==> config.mk <==
export PLATFORM = ihp-sg13g2
export DESIGN_NAME = updown_sweep_ctrl
export DESIGN_NICKNAME = d
export VERILOG_FILES = /design/src/rtl/updown_sweep_pkg.sv /design/src/rtl/updown_sweep_ctrl_sweep_tracker.sv /design/src/rtl/updown_sweep_ctrl.sv
export SDC_FILE = /design/constraint.sdc
export NUM_CORES = 1
export LEC_CHECK = 0
export BUFFER_PORTS_ARGS = -buffer_cell sg13g2_buf_2
export CORE_MARGIN = 20
export CORE_UTILIZATION = 30
export DETAILED_ROUTE_END_ITERATION = 16
export SLEW_MARGIN = 40
export SYNTH_ARGS = -nofsm -noshare
export SYNTH_HDL_FRONTEND = slang
export SYNTH_HIERARCHICAL = 1
export SYNTH_SLANG_ARGS = --single-unit
==> constraint.sdc <==
create_clock -name clk -period 1.3 [get_ports clk]
set_input_delay 0.13 -clock clk [delete_from_list [all_inputs] [get_ports clk]]
set_output_delay 0.13 -clock clk [all_outputs]
set_load 0.005 [all_outputs]
==> src/rtl/updown_sweep_pkg.sv <==
// Shared definitions for the up/down sweep sequencer: state encoding,
// counter direction constants and default operand widths.
package updown_sweep_pkg;

  localparam int DEF_WIDTH   = 4;
  localparam int DEF_SWEEP_W = 4;

  // Counter direction as seen on ctr_sel.
  localparam logic SEL_UP   = 1'b1;
  localparam logic SEL_DOWN = 1'b0;

  typedef enum logic [2:0] {
    ST_IDLE = 3'd0,
    ST_LOAD = 3'd1,
    ST_UP   = 3'd2,
    ST_DOWN = 3'd3,
    ST_DONE = 3'd4
  } state_t;

endpackage

==> src/rtl/updown_sweep_ctrl_sweep_tracker.sv <==
// Round-trip bookkeeping: latches the requested sweep count, counts completed
// round trips (wrapping in continuous mode) and flags the final round trip.
module sweep_tracker
  import updown_sweep_pkg::*;
#(
  parameter int SWEEP_W = DEF_SWEEP_W
) (
  input  logic               clk,
  input  logic               rst,
  input  logic               clr_i,
  input  logic [SWEEP_W-1:0] sweeps_i,
  input  logic               inc_i,
  output logic [SWEEP_W-1:0] sweep_cnt_o,
  output logic               last_sweep_o
);

  logic [SWEEP_W-1:0] sweeps_q;
  logic [SWEEP_W-1:0] sweep_cnt_q;
  logic [SWEEP_W-1:0] sweep_cnt_d;

  assign sweep_cnt_d = sweep_cnt_q + SWEEP_W'(1);

  // Latch the target and clear the count on an accepted start; count completions.
  always_ff @(posedge clk or posedge rst) begin
    if (rst) begin
      sweeps_q    <= '0;
      sweep_cnt_q <= '0;
    end else if (clr_i) begin
      sweeps_q    <= sweeps_i;
      sweep_cnt_q <= '0;
    end else if (inc_i) begin
      sweep_cnt_q <= sweep_cnt_d;
    end
  end

  // A zero target means continuous mode, so there is never a last sweep.
  assign last_sweep_o = (sweeps_q != '0) && (sweep_cnt_d == sweeps_q);
  assign sweep_cnt_o  = sweep_cnt_q;

endmodule

==> src/rtl/updown_sweep_ctrl.sv <==
// Sequencer for a 4-bit up/down counter: loads lo, sweeps lo->hi->lo for a
// programmed number of round trips (0 = until abort), pulses done at the end.
// Optional macro SWEEP_HOLD_EN adds a hold input that freezes an active sequence.
module updown_sweep_ctrl
  import updown_sweep_pkg::*;
#(
  parameter int WIDTH   = DEF_WIDTH,
  parameter int SWEEP_W = DEF_SWEEP_W
) (
  input  logic               clk,
  input  logic               rst,
  input  logic               start,
  input  logic               abort,
`ifdef SWEEP_HOLD_EN
  input  logic               hold,
`endif
  input  logic [WIDTH-1:0]   lo,
  input  logic [WIDTH-1:0]   hi,
  input  logic [SWEEP_W-1:0] sweeps,
  input  logic [WIDTH-1:0]   cnt_in,
  output logic [WIDTH-1:0]   ctr_data,
  output logic               ctr_load,
  output logic               ctr_en,
  output logic               ctr_sel,
  output logic               busy,
  output logic               done,
  output logic               err,
  output logic [SWEEP_W-1:0] sweep_cnt
);

  state_t           state_q;
  logic [WIDTH-1:0] lo_q;
  logic [WIDTH-1:0] hi_q;
  logic             busy_q;
  logic             done_q;
  logic             err_q;

  logic hold_act;
  logic accept;
  logic at_top;
  logic at_bot;
  logic sweep_inc;
  logic last_sweep;

`ifdef SWEEP_HOLD_EN
  assign hold_act = hold;
`else
  assign hold_act = 1'b0;
`endif

  // Inclusive compares so a counter knocked out of range still turns around.
  assign at_top    = (cnt_in >= hi_q);
  assign at_bot    = (cnt_in <= lo_q);
  assign accept    = (state_q == ST_IDLE) && start && (lo < hi);
  assign sweep_inc = (state_q == ST_DOWN) && at_bot && !abort && !hold_act;

  sweep_tracker #(
    .SWEEP_W (SWEEP_W)
  ) u_tracker (
    .clk          (clk),
    .rst          (rst),
    .clr_i        (accept),
    .sweeps_i     (sweeps),
    .inc_i        (sweep_inc),
    .sweep_cnt_o  (sweep_cnt),
    .last_sweep_o (last_sweep)
  );

  // Sequence FSM with registered status; abort wins over hold and every transition.
  always_ff @(posedge clk or posedge rst) begin
    if (rst) begin
      state_q <= ST_IDLE;
      lo_q    <= '0;
      hi_q    <= '0;
      busy_q  <= 1'b0;
      done_q  <= 1'b0;
      err_q   <= 1'b0;
    end else begin
      done_q <= 1'b0;
      err_q  <= 1'b0;
      case (state_q)
        ST_IDLE: begin
          if (start) begin
            if (lo < hi) begin
              lo_q    <= lo;
              hi_q    <= hi;
              busy_q  <= 1'b1;
              state_q <= ST_LOAD;
            end else begin
              err_q <= 1'b1;
            end
          end
        end
        ST_LOAD: begin
          if (abort) begin
            busy_q  <= 1'b0;
            state_q <= ST_IDLE;
          end else if (!hold_act) begin
            state_q <= ST_UP;
          end
        end
        ST_UP: begin
          if (abort) begin
            busy_q  <= 1'b0;
            state_q <= ST_IDLE;
          end else if (!hold_act && at_top) begin
            state_q <= ST_DOWN;
          end
        end
        ST_DOWN: begin
          if (abort) begin
            busy_q  <= 1'b0;
            state_q <= ST_IDLE;
          end else if (!hold_act && at_bot) begin
            if (last_sweep) begin
              done_q  <= 1'b1;
              state_q <= ST_DONE;
            end else begin
              state_q <= ST_UP;
            end
          end
        end
        ST_DONE: begin
          busy_q  <= 1'b0;
          state_q <= ST_IDLE;
        end
        default: begin
          busy_q  <= 1'b0;
          state_q <= ST_IDLE;
        end
      endcase
    end
  end

  // Counter controls decode straight from state and the live counter value.
  always_comb begin
    ctr_load = 1'b0;
    ctr_en   = 1'b0;
    ctr_sel  = SEL_DOWN;
    case (state_q)
      ST_LOAD: ctr_load = !hold_act;
      ST_UP: begin
        ctr_sel = SEL_UP;
        ctr_en  = !hold_act && !at_top;
      end
      ST_DOWN: begin
        ctr_sel = SEL_DOWN;
        ctr_en  = !hold_act && !at_bot;
      end
      default: begin
        ctr_load = 1'b0;
        ctr_en   = 1'b0;
        ctr_sel  = SEL_DOWN;
      end
    endcase
  end

  assign ctr_data = lo_q;
  assign busy     = busy_q;
  assign done     = done_q;
  assign err      = err_q;

endmodule
Word level (Yosys, flattened, before mapping) --
Index checks and enable logic that the tools add are counted.
Cells by class: equality and inequality tests 9, $lt $le $gt $ge 3, muxes and demuxes 25, add/subtract/negate cells 1, reductions and logical operators 15
Operator list (number):
- two-way mux 3 bit | 7
- two-way mux 1 bit | 12
- one-hot mux 3 bit (4 select lines) | 1
- two-way mux 4 bit | 2
- equality test 3 x 2 -> 1 bit, second input constant | 2
- inequality test 3 bit, second input constant | 2
- AND reduction 3 bit | 2
- logical AND 1 bit | 5
- adder 4 x 1 -> 4 bit, second input constant | 1
- equality test 4 bit | 1
- greater-or-equal comparator 4 bit | 1
- less-or-equal comparator 4 bit | 1
- less-than comparator 4 bit | 1
- inequality test 2 x 1 -> 1 bit, second input constant | 2
- one-hot mux 1 bit (2 select lines) | 2
- AND reduction 4 bit | 1
- nonzero test 4 bit | 1
- equality test 3 x 1 -> 1 bit, second input constant | 1
- zero test 1 bit | 3
- zero test 3 bit | 1
- OR reduction 3 bit | 1
- two-way mux 2 bit | 1
- inequality test 2 bit, second input constant | 1
- nonzero test 2 bit | 1
Word-level totals: register bits 22, output and inout port bits 14

Logic depth before layout (Yosys ltp) --
Gate-level depths: netlist of run 1.
depth in word-level cells 7, depth in mapped cells 8, depth with buffers taken out 8

By module --
Netlist of run 1, hierarchy kept.
By module, submodules not included:
- updown_sweep_ctrl | sequential area each 685.8 µm², area an instance 1622.1 µm², instances 1, cells an instance 106
- sweep_tracker | sequential area each 391.9 µm², area an instance 743.8 µm², instances 1, cells an instance 41

Worst setup path before layout of run 1 --
Ideal clock, no wire load.
path type register to register, start point register lo_q[0] (netlist: ctr_data[0]), end point register u_tracker.sweep_cnt_q[3] (netlist: u_tracker/sweep_cnt_o[3]), slack 0.097 ns, setup time 0.122 ns, path buffers 0, arrival time 1.080 ns, cell stages (with the launch flop) 9, path through dfrbpq_1 > nand2b_1 > a21oi_1 > nor4_1 > nor3_1 > nor2_1 > nand4_1 > xor2_1 > nor2_1
On the way: cells in the longest elaborated chain, start to end 4
RTL lines:
- start: declaration | RTL line updown_sweep_ctrl.sv:32 | logic [WIDTH-1:0] lo_q;
- start signal: assignment | RTL line updown_sweep_ctrl.sv:85 | lo_q <= lo;
- less-or-equal comparator 4 bit | RTL line updown_sweep_ctrl.sv:53 | assign at_bot = (cnt_in <= lo_q);
- logical AND 1 bit (2 in series) | RTL line updown_sweep_ctrl.sv:55 | assign sweep_inc = (state_q == ST_DOWN) && at_bot && !abort && !hold_act;
- via sweep_inc | RTL line updown_sweep_ctrl.sv:42 | logic sweep_inc;
- nonzero test 2 bit (no source line)
- end signal: assignment | RTL line updown_sweep_ctrl_sweep_tracker.sv:32 | sweep_cnt_q <= sweep_cnt_d;
- end: declaration | RTL line updown_sweep_ctrl_sweep_tracker.sv:18 | logic [SWEEP_W-1:0] sweep_cnt_q;
The timed path passes the listed nets, and every way through them passes these cells. A chain may end at the register's enable or synchronous reset.

Worst setup path in the final report of run 1 --
start point register lo_q[0] (netlist: ctr_data[0]), end point output port ctr_en
On the way: cells in the longest elaborated chain, start to end 3
RTL lines:
- less-or-equal comparator 4 bit | RTL line updown_sweep_ctrl.sv:53
- zero test 1 bit | RTL line updown_sweep_ctrl.sv:148 | ctr_en = !hold_act && !at_bot;
- one-hot mux 1 bit (2 select lines) | RTL line updown_sweep_ctrl.sv:140 | case (state_q)
- end: declaration | RTL line updown_sweep_ctrl.sv:23 | output logic ctr_en,
No other way between the ends.

==> run_results.csv, run 1 <==
group,metric,value,unit
outcome,status,"finished, final reports clean",
floorplanning,dieHeight,129,um
global_routing,antenna_found_initial,0,
timing,drv_fanout,0,
timing,setup_violations,0,
timing,skew,0.00359,ns
layout,final_cell_mix,"buf_2, dfrbpq_1, inv_1",
routing,wl_per_cell,24.5,um
clock_network,cts_buffer_depth,2,
setup_path,r2r_slack,0.06,ns
setup_path,slowest_stage,"dfrbpq_2",
routing,drtIter0Drc,71,
floorplanning,ios,34,
global_routing,overflow,0,
place,gp_routability_congestion,0.522,
layout,area_growth,23.2,%
clock_network,clk_latency,0.19,ns
clock_network,clk_pin_slew_worst_paths,0.04,ns
global_routing,grt_pass1_vias,1240,
power,vdd.ir_drop.worst,8.97,mV
floorplanning,dieArea,16600,sq um
layout,finalNonFillerCells,199,
power,combinationalPowerShare,31.1,%
power,p_sw_share,26.5,%
timing,maxSlewViolCount,0,
floorplanning,design.core.area,7340,sq um
setup_path,crit_required,1.17,ns
routing,drt-total-wl,4870,um
routing,metal3_wirelength,2320,um
power,clkPwrFrac,12.5,%
yosys,ys_ff_latch,22,
power,pwr-share-seq,56.5,%
flow_run,cap_viol_max_count,0,
routing,drc_errors,0,
clock_network,cts_inserted_buffers,5,
timing,worst_pin_slew,0.213,ns
global_routing,grt_use_total,4.21,%
setup_path,cp.arrival,1.12,ns
setup_path,critPathMaxStageDelay,0.19,ns
floorplanning,rows,22,
routing,via_count,1176,
floorplanning,dieWidth,129,um
timing,rsz0062_at_grt,"yes",
clock_network,root_buffer,"buf_4",
yosys,seq_area_frac_synth,45.6,%
timing,holdWs,0.127,ns
clock_network,cts_tree,"done",
yosys,syn_area_per_cell,16.1,sq um
setup_path,cp-end-kind,"output pin",
hold_path,hold_path_class,"input pin to register",
power,p_switching,0.653,mW
timing,finalWorstSetupSlack,0.0506,ns
place,hpwl,3870,um
clock_network,h-tree-depth,2,
timing,period_share,96.1,%
floorplanning,start_util,32.2,%
timing,slew_headroom,91.5,%
yosys,synthCells,147,
timing,finalHoldViolCount,0,
layout,final_common_cell,"buf_2",
layout,antenna_cells,0,
clock_network,cts_hold_buf,0,
clock_network,clock_sinks,22,
setup_path,path_cells,"nand2b_2 -> nor3_2 -> nor4_2 -> nor3_2 -> buf_2 -> a21o_1 -> buf_2",
setup_path,startpoint_type,"register",
power,intPower,1.81,mW
power,p_leak,288,nW
power,power_density,845,nW/um^2
timing,final.min_clock_period,1.25,ns
setup_path,critical_path.max_fanout,4,
power,power,2.46,mW
routing,avgViaCountPerCell,5.91,
routing,wirelength_metal2,2500,um
place,io_buffers,33,
yosys,ys_types,30,
place,place_ws,0.0117,ns
yosys,synth_area,2370,sq um
yosys,yosysWarnings,4,
routing,metal4WireLength,53,um
layout,drive_gt1_share,30.2,%
routing,antenna_left,0,
global_routing,grt_pass1_wl,7630,um
setup_path,path_class,"register to output pin",
place,dp_cells,188,
layout,nets,219,
timing,fmax,800,MHz
routing,drt-pass1-iter-count,4,
global_routing,grt_max_degree,9,
floorplanning,num_tap_cells,0,
yosys,synth_nets,167,
## per-layer routing
metal / part of all wire (%) / vias up / global-route usage [%]
Metal3: 48 / 20 / 7.10
Metal5: 0 / - / 0
Metal4: 1.1 / 0 / 0
Metal2: 51 / 508 / 10.1
Metal1: - / 648 / -
## worst paths after layout
kind	from	end	depth (start not counted)
setup / recovery	ctr_data[0]	ctr_en	7
hold / removal	sweeps[3]	u_tracker/sweeps_q[3]	2
setup reg to reg	ctr_data[0]	u_tracker/sweep_cnt_o[3]	9
hold reg to reg	busy	busy	2
max in group asynchronous	rst	ctr_data[2]	3
min in group asynchronous	rst	state_q[1]	2
## cell type report
type                            instances  area, sq um
Clock buffer                            5         72.6
Sequential cell                        22         1080
Timing Repair Buffer                   46          399
Multi-Input combinational cell        109         1270
Fill cell                             465         4430
Clock inverter                          2         10.9
Inverter                               15         83.5
## stage by stage
stage / TNS (ns) / utilization, % / area [sq um]
2_1_floorplan: 0 / - / 2370
3_3_place_gp: 0 / 37.1 / 2730
3_5_place_dp: 0 / 37.1 / 2730
4_1_cts: -0.0449 / 38.4 / 2820
5_1_grt: -0.0380 / 39.7 / 2920
6_report: 0 / 39.7 / 2920
## power by group through the flow
stage	Combinational, mW	Sequential, mW	Clock, mW
4_1_cts	0.713	1.39	0.309
3_5_place_dp	0.703	1.40	0
3_3_place_gp	0.699	1.39	0
5_1_grt	0.864	1.42	0.338
6_report	0.766	1.39	0.307
2_1_floorplan	0.449	1.36	0
## flip-flops by register name, indices dropped and copies added (netlist names)
| register | flops |
|---|---|
| ctr_data | 4 |
| hi_q | 4 |
| u_tracker/sweep_cnt_o | 4 |
| u_tracker/sweeps_q | 4 |
| state_q | 3 |
| busy | 1 |
| done | 1 |
| err | 1 |
## kinds of logic after synthesis
group                  count (synthesis)  share of synthesized area, %
AO/OA/AOI/OAI                         27                          13.2
multiplexers                          10                          7.67
flip-flops                            22                          45.6
AND/OR/NAND/NOR                       67                          26.7
XOR/XNOR                               5                          3.07
buffers and inverters                 16                          3.83
## worst max-delay path: cells and delay by family (launching register included)
kind	cells	cell delay (ns)
AO/OA/AOI/OAI	1	0.10
buffers and inverters	2	0.18
flip-flops	1	0.19
AND/OR/NAND/NOR	4	0.47
## Yosys cell counts
cell	number	area, sq um
dfrbpq_1	22	1080
and4_1	1	14.5
nor2b_2	1	12.7
or2_1	1	9.07
or3_1	2	25.4
nand2b_1	10	90.7
a22oi_1	2	21.7
nand3_1	5	45.4
or4_1	1	14.5
mux2_1	10	181
nor3_1	13	118
nor2b_1	3	27.2
inv_1	14	76.2
o21ai_1	8	72.6
a221oi_1	7	102
a21o_1	4	50.8
nand2_2	1	10.9
nand4_1	2	21.8
xor2_1	3	43.5
nand3b_1	3	38.1
nor2_1	11	79.8
buf_1	1	7.26
a21oi_2	2	29.0
nand2_1	7	50.8
nor4_1	3	32.7
xnor2_1	2	29.0
inv_2	1	7.26
and3_1	2	25.4
or3_2	1	14.5
a21oi_1	4	36.3
## repair_timing
action / 4_1_cts / 5_1_grt
gates resized for setup: 2 / 12
pin swaps: 1 / 4
setup buffers: 0 / 4
endpoints found under the setup margin: 2 / 4
No activity file was read; power rests on OpenSTA's default activity.
==> run 2: changes to the inputs <==
- CORE_UTILIZATION: 30 -> 54
- PLACE_DENSITY: not set -> 0.81
==> run 2 against run 1 <==
Against the previous run:
- worst hold slack worse by 0.016 ns
- via count up 8.9%
- critical endpoint unchanged
- combinational power up 2%
- critical path depth unchanged
- clock-buffer cell count unchanged
- clock power down 26%
- sequential power about the same
- maximum frequency up 1.8%
- register-to-register slack better by 0.02 ns
- non-clock buffer count up 3
==> run_results.csv, run 2 (synthesized netlist as in run 1, its figures left out) <==
group,metric,value,unit
clock_network,h-tree-depth,2,
setup_path,crit_family,"simple AND/OR/NAND/NOR gates",
setup_path,critical_path.max_fanout,4,
floorplanning,rows,16,
routing,drt-total-wl,5090,um
timing,skew,0.0175,ns
setup_path,cp-end-kind,"output pin",
routing,wirelength_metal2,2730,um
layout,drive_gt1_share,30.2,%
routing,via_count,1281,
timing,rsz0062_at_grt,"yes",
setup_path,startpoint_type,"register",
routing,drt-pass1-iter-count,4,
flow_run,cap_viol_max_count,0,
layout,final_cell_mix,"buf_2, dfrbpq_1, inv_1",
timing,final.min_clock_period,1.23,ns
timing,holdWs,0.111,ns
clock_network,clk_latency,0.20,ns
clock_network,cts_tree,"done",
setup_path,crit_required,1.17,ns
setup_path,r2r_slack,0.08,ns
clock_network,root_buffer,"buf_2",
floorplanning,start_util,59.5,%
routing,drc_errors,0,
clock_network,clk_pin_slew_worst_paths,0.08,ns
timing,setup_violations,0,
floorplanning,num_tap_cells,0,
place,io_buffers,33,
routing,metal4WireLength,282,um
setup_path,crit_end,"ctr_en",
layout,antenna_cells,0,
floorplanning,design.core.area,3980,sq um
global_routing,grt_use_total,6.48,%
global_routing,grt_pass1_vias,1289,
power,vdd.ir_drop.worst,5.45,mV
clock_network,clock_sinks,22,
hold_path,hold_path_class,"input pin to register",
timing,slew_headroom,89.7,%
routing,wl_per_cell,25.2,um
setup_path,ff2ff_path_depth,10,
place,hpwl,3850,um
clock_network,cts_inserted_buffers,5,
setup_path,critPathMaxStageDelay,0.19,ns
place,gp_routability_congestion,0.531,
global_routing,grt_max_degree,9,
setup_path,cp_num_buf_inv,2,
setup_path,r2r_start,"ctr_data[0]",
setup_path,crit_cells,7,
layout,final_common_cell,"buf_2",
place,place_ws,-0.0335,ns
timing,finalWorstSetupSlack,0.0722,ns
power,power_density,823,nW/um^2
layout,nets,222,
floorplanning,dieWidth,106,um
layout,area_growth,23.4,%
timing,finalHoldViolCount,0,
timing,period_share,94.4,%
global_routing,grt_pass1_wl,7970,um
outcome,status,"finished, final reports clean",
timing,fmax,814,MHz
place,dp_cells,188,
setup_path,slowest_stage,"dfrbpq_2",
clock_network,cts_buffer_depth,2,
routing,metal3_wirelength,2040,um
routing,drtIter0Drc,134,
setup_path,path_class,"register to output pin",
setup_path,path_cells,"nand2b_2 -> nor3_2 -> nor4_2 -> nor3_2 -> buf_2 -> a21o_1 -> buf_2",
timing,drv_fanout,0,
setup_path,cp.arrival,1.10,ns
timing,worst_pin_slew,0.259,ns
floorplanning,ios,34,
floorplanning,dieArea,11300,sq um
routing,avgViaCountPerCell,6.34,
global_routing,antenna_found_initial,0,
layout,finalNonFillerCells,202,
power,p_leak,80.8,nW
floorplanning,dieHeight,106,um
setup_path,cp-startpoint,"ctr_data[0]",
routing,antenna_left,0,
setup_path,worstReg2RegEnd,"state_q[0]",
global_routing,overflow,0,
timing,maxSlewViolCount,0,
## run 2: stage by stage
stage | cell area (sq um) | util (%) | power, mW | setup TNS [ns]
final | 2920 | 73.4 | 2.40 | 0
after global routing | 2920 | 73.4 | 2.53 | -0.0226
after CTS | 2880 | 72.4 | 2.36 | -0.00840
after detailed placement | 2730 | 68.7 | 2.10 | -0.0335
after global placement | 2730 | 68.7 | 2.07 | 0
after floorplan | 2370 | - | 1.81 | 0
## run 2: routing by layer
metal   GRT usage, %  part of all wire [%]  up-vias
Metal2          17.4                    54      580
Metal3          9.51                    40       44
Metal5             0                  0.61        -
Metal1             -                     -      653
Metal4             0                   5.5        4
## run 2: worst register-to-register path: stages, from the launching register on
cell	delay [ns]
dfrbpq_2	0.19
nand2b_2	0.15
nor3_2	0.12
buf_1	0.10
buf_1	0.07
buf_1	0.07
buf_1	0.06
buf_1	0.07
or2_1	0.07
a221oi_1	0.08
a221oi_1	0.11
## run 2: worst min path at each step
stage              start                    end  slack (ns)  cells past startpoint
2_1_floorplan      abort             state_q[0]        0.24                      2
3_3_place_gp        busy                   busy        0.30                      2
3_5_place_dp        busy                   busy        0.30                      2
4_1_cts        sweeps[1]  u_tracker/sweeps_q[1]        0.11                      2
5_1_grt        sweeps[1]  u_tracker/sweeps_q[1]        0.09                      2
6_report       sweeps[1]  u_tracker/sweeps_q[1]        0.11                      2
## run 2: layout make-up
cell class	count	area [sq um]
clock buffers	5	45.4
repair buffers	49	426
multi-input cells	109	1270
flip-flops and latches	22	1080
clock inverters	2	10.9
fillers	191	1060
inverters	15	83.5
## run 2: where the power goes
group	switching [mW]	internal (mW)
clock	0.144	0.0818
sequential	0.162	1.24
combinational	0.353	0.427
## run 2: timing repair
action | 4_1_cts | 5_1_grt
endpoints found under the setup margin | 2 | 5
hold buffers | 0 | 0
gates resized for setup | 7 | 9
setup buffers | 6 | 2
pin swaps | 1 | 4
